`config.mk`:
```
export PLATFORM = ihp-sg13g2
export DESIGN_NAME = alu32_op_sequencer
export DESIGN_NICKNAME = d
export VERILOG_FILES = /design/src/rtl/alu32_pkg.sv /design/src/rtl/alu32_op_fifo.sv /design/src/rtl/alu32_op_sequencer.sv
export SDC_FILE = /design/constraint.sdc
export NUM_CORES = 1
export LEC_CHECK = 0
export BUFFER_PORTS_ARGS = -buffer_cell sg13g2_buf_4
export CAP_MARGIN = 0
export CELL_PAD_IN_SITES_DETAIL_PLACEMENT = 1
export CELL_PAD_IN_SITES_GLOBAL_PLACEMENT = 1
export CORE_UTILIZATION = 50
export CTS_CLUSTER_DIAMETER = 100
export DETAILED_ROUTE_END_ITERATION = 10
export GPL_TIMING_DRIVEN = 0
export PLACE_DENSITY = 0.88
export SLEW_MARGIN = 5
export SYNTH_ARGS = -nofsm -noshare
export SYNTH_HDL_FRONTEND = slang
export SYNTH_HIERARCHICAL = 1
export SYNTH_SLANG_ARGS = --single-unit
```
`constraint.sdc`:
```
create_clock -name clk -period 2.8 [get_ports clk]
set_input_delay 0.28 -clock clk [delete_from_list [all_inputs] [get_ports clk]]
set_output_delay 0.28 -clock clk [all_outputs]
set_load 0.01 [all_outputs]
```
`src/rtl/alu32_pkg.sv`:
```
// Shared widths and FSM encodings for the ALU32 op sequencer.
package alu32_pkg;

    localparam int unsigned OP_W = 3;

    typedef enum logic [1:0] {
        ST_IDLE = 2'd0,
        ST_WAIT = 2'd1,
        ST_HOLD = 2'd2
    } state_e;

endpackage

```
`src/rtl/alu32_op_fifo.sv`:
```
// Synchronous FIFO holding pending ALU ops; count/full/empty are registered.
module alu32_op_fifo #(
    parameter int unsigned WIDTH = 67,
    parameter int unsigned DEPTH = 4
) (
    input  logic                       clk,
    input  logic                       rst,
    input  logic                       push,
    input  logic                       pop,
    input  logic [WIDTH-1:0]           wr_data,
    output logic [WIDTH-1:0]           rd_data,
    output logic [$clog2(DEPTH):0]     count,
    output logic                       full,
    output logic                       empty
);

    localparam int unsigned AW = $clog2(DEPTH);
    localparam int unsigned CW = AW + 1;

    logic [WIDTH-1:0] mem [DEPTH];
    logic [AW-1:0]    wr_ptr;
    logic [AW-1:0]    rd_ptr;
    logic             do_push;
    logic             do_pop;
    logic [CW-1:0]    count_nxt;

    // A push is refused while full even when a pop frees a slot on the same edge.
    assign do_push   = push & ~full;
    assign do_pop    = pop & ~empty;
    assign count_nxt = count + CW'(do_push) - CW'(do_pop);
    assign rd_data   = mem[rd_ptr];

    always_ff @(posedge clk) begin
        if (do_push) begin
            mem[wr_ptr] <= wr_data;
        end
    end

    always_ff @(posedge clk) begin
        if (rst) begin
            wr_ptr <= '0;
            rd_ptr <= '0;
            count  <= '0;
            full   <= 1'b0;
            empty  <= 1'b1;
        end else begin
            if (do_push) begin
                wr_ptr <= wr_ptr + AW'(1);
            end
            if (do_pop) begin
                rd_ptr <= rd_ptr + AW'(1);
            end
            count <= count_nxt;
            full  <= (count_nxt == CW'(DEPTH));
            empty <= (count_nxt == '0);
        end
    end

endmodule

```
`src/rtl/alu32_op_sequencer.sv`:
```
// Issue stage for the ALU32 datapath: queues ops, issues one at a time,
// waits a fixed ALU latency, then presents the captured result downstream.
module alu32_op_sequencer
    import alu32_pkg::*;
#(
    parameter int unsigned DATA_W  = 32,
    parameter int unsigned DEPTH   = 4,
    parameter int unsigned ALU_LAT = 1
) (
    input  logic              clk,
    input  logic              rst,
    input  logic              in_valid,
    output logic              in_ready,
    input  logic [OP_W-1:0]   in_op,
    input  logic [DATA_W-1:0] in_a,
    input  logic [DATA_W-1:0] in_b,
    output logic              dec_a0,
    output logic              dec_a1,
    output logic              dec_a2,
    output logic [DATA_W-1:0] alu_a,
    output logic [DATA_W-1:0] alu_b,
    input  logic [DATA_W-1:0] alu_result,
    output logic              out_valid,
    input  logic              out_ready,
    output logic [OP_W-1:0]   out_op,
    output logic [DATA_W-1:0] out_result,
    output logic              busy
);

    localparam int unsigned ENT_W = OP_W + 2 * DATA_W;
    localparam int unsigned CW    = $clog2(DEPTH) + 1;
    localparam int unsigned LW    = (ALU_LAT > 1) ? $clog2(ALU_LAT) : 1;

    state_e            state;
    logic [LW-1:0]     lat_cnt;
    logic [OP_W-1:0]   issue_op;
    logic [ENT_W-1:0]  fifo_rd;
    logic [CW-1:0]     fifo_count;
    logic              fifo_full;
    logic              fifo_empty;
    logic              push_c;
    logic              pop_c;
    logic              to_idle_c;
    logic [CW-1:0]     cnt_after_c;
    logic              busy_nxt_c;

    alu32_op_fifo #(
        .WIDTH (ENT_W),
        .DEPTH (DEPTH)
    ) u_fifo (
        .clk     (clk),
        .rst     (rst),
        .push    (push_c),
        .pop     (pop_c),
        .wr_data ({in_op, in_a, in_b}),
        .rd_data (fifo_rd),
        .count   (fifo_count),
        .full    (fifo_full),
        .empty   (fifo_empty)
    );

    assign in_ready = ~fifo_full;
    assign dec_a0   = issue_op[0];
    assign dec_a1   = issue_op[1];
    assign dec_a2   = issue_op[2];

    // Pop decision and the post-edge occupancy used to register busy.
    always_comb begin
        push_c    = in_valid & ~fifo_full;
        pop_c     = 1'b0;
        to_idle_c = 1'b0;
        case (state)
            ST_IDLE: begin
                pop_c     = ~fifo_empty;
                to_idle_c = fifo_empty;
            end
            ST_HOLD: begin
                if (out_ready) begin
                    pop_c     = ~fifo_empty;
                    to_idle_c = fifo_empty;
                end
            end
            default: begin
            end
        endcase
        cnt_after_c = fifo_count + CW'(push_c) - CW'(pop_c);
        busy_nxt_c  = ~to_idle_c | (cnt_after_c != '0);
    end

    always_ff @(posedge clk) begin
        if (rst) begin
            state      <= ST_IDLE;
            lat_cnt    <= '0;
            issue_op   <= '0;
            alu_a      <= '0;
            alu_b      <= '0;
            out_op     <= '0;
            out_result <= '0;
            out_valid  <= 1'b0;
            busy       <= 1'b0;
        end else begin
            busy <= busy_nxt_c;
            if (pop_c) begin
                {issue_op, alu_a, alu_b} <= fifo_rd;
                lat_cnt                  <= LW'(ALU_LAT - 1);
            end
            case (state)
                ST_IDLE: begin
                    if (pop_c) begin
                        state <= ST_WAIT;
                    end
                end
                ST_WAIT: begin
                    if (lat_cnt != '0) begin
                        lat_cnt <= lat_cnt - LW'(1);
                    end else begin
                        out_result <= alu_result;
                        out_op     <= issue_op;
                        out_valid  <= 1'b1;
                        state      <= ST_HOLD;
                    end
                end
                ST_HOLD: begin
                    if (out_ready) begin
                        out_valid <= 1'b0;
                        state     <= pop_c ? ST_WAIT : ST_IDLE;
                    end
                end
                default: begin
                    state <= ST_IDLE;
                end
            endcase
        end
    end

endmodule

```
== Word-level counts from Yosys, hierarchy flattened ==
Memory sizes are Yosys's and may differ from the RTL's. A register that Yosys moved wholly into a read port is not among the register bits.
Index checks and enable logic that the tools add are counted.

* Input port bits: 103
* Memory bits (read-only): 0
* Bits in writable memories: 268
* Flip-flop bits (word level): 49
* Memories kept: 1
* Bits in latches: 0
* Logic and storage cells: 57

* Reductions and logical operators: 7
* Equality and inequality tests: 6
* Magnitude comparators: 0
* Multiplexer cells: 17
* Shifts and indexed selects: 0
* Bitwise operators: 8
* Div/mod/pow operators: 0
* Add/sub/neg operators: 7
* $mul: 0

{| class="wikitable"
|+ Memory list
! memory !! words !! bits a word !! read ports !! clocked after Yosys merged registers in !! wr ports !! line !! text
|-
| u_fifo.mem || 4 || 67 || 1 || 1 || 1 || alu32_op_fifo.sv:20 || <nowiki>logic [WIDTH-1:0] mem [DEPTH];</nowiki>
|}

{| class="wikitable"
|+ Operator list
! cell !! number
|-
| 1-bit two-way mux || 10
|-
| 3-bit by 1-bit adder with 3-bit output || 2
|-
| 2-bit two-way mux || 3
|-
| 2-bit inequality test (second input constant) || 3
|-
| 1-bit case mux with 2 select lines || 3
|-
| 2-bit case mux with 3 select lines || 1
|-
| 3-bit AND reduction || 2
|-
| 3-bit by 1-bit subtractor with 3-bit output || 2
|-
| 2-bit by 1-bit adder with 2-bit output (second input constant) || 2
|-
| 1-bit inverter || 4
|-
| 1-bit bitwise AND || 3
|-
| 3-bit equality test (second input constant) || 1
|-
| 3-bit logical NOT || 1
|-
| 3-bit nonzero test || 1
|-
| 2-bit by 1-bit equality test with 1-bit output (second input constant) || 1
|-
| 2-bit equality test (second input constant) || 1
|-
| 2-bit logical NOT || 1
|-
| 2-bit AND reduction || 1
|-
| 2-bit nonzero test || 1
|-
| 1-bit bitwise OR || 1
|-
| 1-bit subtractor (second input constant) || 1
|}

== Longest topological paths before layout ==
* Depth after elaboration: 6
* Gate-level depth with buffers: 10
* Gate-level depth less buffers: 6

== Hierarchy ==
The synthesis kept the hierarchy.

{| class="wikitable"
|+ Modules (own cells, without submodules)
! module !! instances !! cells an instance !! area an instance (µm²)
|-
| alu32_op_fifo || 1 || 715 || 22,614.5
|-
| alu32_op_sequencer || 1 || 473 || 8,386.2
|}

== Least setup slack after synthesis ==
No wires, ideal clock.

* Path kind: input to register
* From: input out_ready
* To: register u_fifo.count[1]
* Setup time: 0.118 ns
* Slack: 1.464 ns
* Buffers on the path: 4
* Cell stages on the path: 10
* Data arrival time: 1.218 ns
* Cells stage by stage: nor2b_1 > nor3_2 > buf_4 > buf_2 > nor2b_1 > buf_2 > and2_1 > buf_1 > a22oi_1 > mux2_1

* Word-level cells in the longest chain between the ends: 4

{| class="wikitable"
|+ RTL lines
! item !! line !! text
|-
| from (decl) || alu32_op_sequencer.sv:24 || <nowiki>input logic out_ready,</nowiki>
|-
| 1-bit two-way mux || alu32_op_sequencer.sv:78 || <nowiki>if (out_ready) begin</nowiki>
|-
| 1-bit case mux with 2 select lines || alu32_op_sequencer.sv:72 || <nowiki>case (state)</nowiki>
|-
| net pop_c || alu32_op_sequencer.sv:42 || <nowiki>logic pop_c;</nowiki>
|-
| 1-bit bitwise AND || alu32_op_fifo.sv:29 || <nowiki>assign do_pop = pop & ~empty;</nowiki>
|-
| 3-bit by 1-bit subtractor with 3-bit output || alu32_op_fifo.sv:30 || <nowiki>assign count_nxt = count + CW'(do_push) - CW'(do_pop);</nowiki>
|-
| to (signal assigned) || alu32_op_fifo.sv:53 || <nowiki>count <= count_nxt;</nowiki>
|-
| to (decl) || alu32_op_fifo.sv:12 || <nowiki>output logic [$clog2(DEPTH):0] count,</nowiki>
|}

The timed path passes the listed nets, and every way through them passes these cells.
A chain may end at the register's enable or synchronous reset.

== Worst setup path in the final report ==
* From: register u_fifo.full
* To: memory u_fifo.mem[3][63]

* Word-level cells in the longest chain between the ends: 5

{| class="wikitable"
|+ RTL lines
! item !! line !! text
|-
| from (decl) || alu32_op_fifo.sv:13 || <nowiki>output logic full,</nowiki>
|-
| from (signal assigned) || alu32_op_fifo.sv:54 || <nowiki>full <= (count_nxt == CW'(DEPTH));</nowiki>
|-
| 1-bit inverter || alu32_op_sequencer.sv:69 || <nowiki>push_c = in_valid & ~fifo_full;</nowiki>
|-
| 1-bit bitwise AND || alu32_op_sequencer.sv:69 ||
|-
| net push_c || alu32_op_sequencer.sv:41 || <nowiki>logic push_c;</nowiki>
|-
| 1-bit bitwise AND || alu32_op_fifo.sv:28 || <nowiki>assign do_push = push & ~full;</nowiki>
|-
| 1-bit two-way mux || alu32_op_fifo.sv:34 || <nowiki>if (do_push) begin</nowiki>
|-
| 1-bit two-way mux (not written as such) || alu32_op_fifo.sv:35 || <nowiki>mem[wr_ptr] <= wr_data;</nowiki>
|-
| to (decl) || alu32_op_fifo.sv:20 ||
|}

The timed path passes the listed nets, and every way through them passes these cells.

==> run_results.csv <==
group,metric,value,unit
run_status,status,"finished, final reports clean",
die,core_area,61100,um^2
sta,slew_headroom,0.812,
die,die-area,80700,um^2
sta,drv_slew,0,
cts,cts.clk_slew.worst_paths,0.03,ns
grt,grt_use_total,0.104,
cts,postCtsSetupRepairBufs,0,
grt,grt_pass1_vias,12300,
drt,wl_per_cell,33.5,um
setup_path,critPathBufInv,5,
setup_path,cp.arrival,2.36,ns
drt,via_per_inst,5.68,
cts,postCtsHoldBufs,0,
worst_hold_path,hp-class,"in -> reg",
sta,worst_slew_pin_slew,0.471,ns
placed_design,placed_area,37300,um^2
cts,post_cts_resized,0,
drt,drt_iter0_markers,541,
setup_path,ff2ff_path_depth,10,
synthesis,syn_area,31000,um^2
finish,final_cell_mix,"dfrbpq_1 (386), tiehi (386), mux2_1 (256), buf_4 (224), nand2_1 (139)",
die,die_h,284,um
synthesis,yosys.area.top_type_share,0.610,
cts,insertion_delay,0.34,ns
die,die_w,284,um
finish,nNetsFinal,2018,
pwr,power.density,465,nW/um^2
setup_path,required,3.01,ns
setup_path,cp-end-kind,"register",
worst_hold_path,whs_path_depth,3,
die,num_io_pins,208,
sta,rsz0062_at_grt,"no",
placed_design,io_buffers,207,
finish,area_growth,29.5,%
die,row_count,65,
cts,tritoncts,"done",
setup_path,crit_slowest_cell,"buf_1",
synthesis,yosys.area.top_type,"dfrbpq_1",
placed_design,place_congestion,0.482,
drt,wl,64.3,mm
sta,drv_fanout,0,
sta,clock_skew,0.0132,ns
setup_path,crit_cells,10,
setup_path,cpPeakStageDelay,0.35,ns
sta,fmax,466,MHz
synthesis,synth_area_leaders,"dfrbpq_1 (61%), mux2_1 (15%), mux4_1 (8.2%)",
grt,grt_pass1_wl,97.3,mm
finish,finalInstanceArea,40100,um^2
setup_path,path_max_fanout,8,
sta,period_share,0.767,
drt,drc,0,
die,initial_utilization,0.507,
drt,dr_total_vias,10900,
cts,htreeDepth,3,
setup_path,path_class,"reg -> reg",
finish,antennaDiodeCount,0,
cts,cts_sinks,386,
synthesis,seq_area_frac_synth,0.610,
drt,firstDrtPassIters,4,
grt,antenna_found_initial,0,
sta,finalSetupViolations,0,
sta,fin_crit,2.15,ns
synthesis,postSynthCellCount,1188,
setup_path,path_cells,"nor2b_1 -> nor2b_2 -> nand2_2 -> nor2_2 -> buf_8 -> buf_16 -> buf_1 -> buf_16 -> buf_1 -> mux2_1",
pwr,ir_drop,12.4,mV
grt,gr-total-overflow,0,
finish,final_layout_size_suffix_gt1_frac,0.187,
cts,cts_buffers,58,
cts,cts-root-buf,"buf_8",
cts,clock_path_buffers,3,
synthesis,ys_warn_count,4,
sta,timing_hold_violations_final,0,
setup_path,cpLargestDelayFamily,"buffers and inverters",
synthesis,ys_ff_latch,386,
synthesis,synth_cell_types,32,
drt,antenna_left,0,
setup_path,start_kind,"register",
die,tap_cells,0,
pwr,p_leak,1450,nW
sta,setup-tns-final,0,ns
grt,grt_max_degree,9,
synthesis,avgSynthCellArea,26.1,um^2
placed_design,place_hpwl,48.7,mm
flow_run,maxCapViolCount,0,
-- flip-flops by register name, summed over array words and instances, names as in the netlist, 2 cells and up, named ones only --
name,flops
u_fifo/mem,268
alu_a,32
alu_b,32
out_result,32
issue_op,3
out_op,3
u_fifo/count,3
state,2
u_fifo/rd_ptr,2
u_fifo/wr_ptr,2
-- per-layer routing --
metal   global-route usage  wire [um]  up-vias
Metal5                   0          0        -
Metal2               0.277      37400     5138
Metal1                   -          -     5666
Metal4            0.000160        786        0
Metal3               0.153      26200      103
-- worst reg2reg max path, stage by stage (launching register included) --
cell and delay [ns]:
dfrbpq_1 0.21, nor2b_1 0.18, nor2b_2 0.23, nand2_2 0.12, nor2_2 0.08, buf_8 0.10, buf_16 0.07, buf_1 0.35
buf_16 0.18, buf_1 0.25, mux2_1 0.24
-- layout make-up --
| cell class | instances | area [um^2] |
|---|---|---|
| tie cells | 386 | 2800 |
| multi-input cells | 705 | 10600 |
| repair buffers | 283 | 3560 |
| flip-flops and latches | 386 | 18900 |
| clock buffers | 66 | 2800 |
| plain buffers | 87 | 1430 |
| inverters | 8 | 43.5 |
| fillers | 3331 | 20900 |
-- synth_stat cells --
cell type and instances:
nor2b_1 5, nand4_1 1, nand2_2 1, nand2b_2 1, nand2_1 139, nor2b_2 1
or3_1 1, buf_8 20, inv_1 8, buf_16 8, nand3b_1 1, a22oi_1 4
buf_1 20, nor4_1 1, dfrbpq_1 386, buf_4 17, nor2_2 2, mux2_2 14
a21oi_1 107, o21ai_1 5, nor3_2 1, nor2_1 16, nand2b_1 68, xor2_1 1
and2_1 2, nand3_1 1, mux4_1 67, xnor2_1 5, mux2_1 256, buf_2 22
nor3_1 5, tiehi 2
-- path summary, 6_finish.rpt --
check	from	to	slack, ns
setup reg to reg	u_fifo/full$_SDFF_PP0_	u_fifo/mem[3][63]$_DFFE_PP_	0.65
setup / recovery	u_fifo/full$_SDFF_PP0_	u_fifo/mem[3][63]$_DFFE_PP_	0.65
hold / removal	alu_result[28]	out_result[28]$_SDFFE_PP0P_	0.11
hold reg to reg	out_result[28]$_SDFFE_PP0P_	out_result[28]$_SDFFE_PP0P_	0.30
-- kinds of logic (layout without fill, tap and decap cells) --
kind of cell	Yosys count	count (layout)	synth area share
AND/OR/NAND/NOR	246	246	0.0640
multiplexers	337	337	0.241
flip-flops	386	386	0.610
XOR/XNOR	6	6	0.00281
AO/OA/AOI/OAI	116	116	0.0342
other	2	386	0.000468
buffers and inverters	95	444	0.0474
-- where the power goes --
part / total, mW / switching [mW] / internal (mW)
Clock: 4.82 / 1.65 / 3.17
Sequential: 10.7 / 0.712 / 10.0
Combinational: 3.09 / 1.15 / 1.94
-- stage by stage --
| step | cells | utilization | worst slack [ns] | hold WS, ns | power, mW |
|---|---|---|---|---|---|
| CTS | 1921 | 0.657 | 0.625 | 0.0710 | 18.7 |
| detailed placement | 1855 | 0.611 | 0.499 | 0.293 | 13.8 |
| floorplan | 1572 | - | 1.46 | 0.286 | 12.7 |
| finish | 1921 | 0.657 | 0.652 | 0.106 | 18.6 |
| global route | 1921 | 0.657 | 0.489 | 0.0586 | 19.3 |
| global placement | 1779 | 0.602 | 1.16 | 0.291 | 13.6 |
No activity file was read; power rests on OpenSTA's default activity.
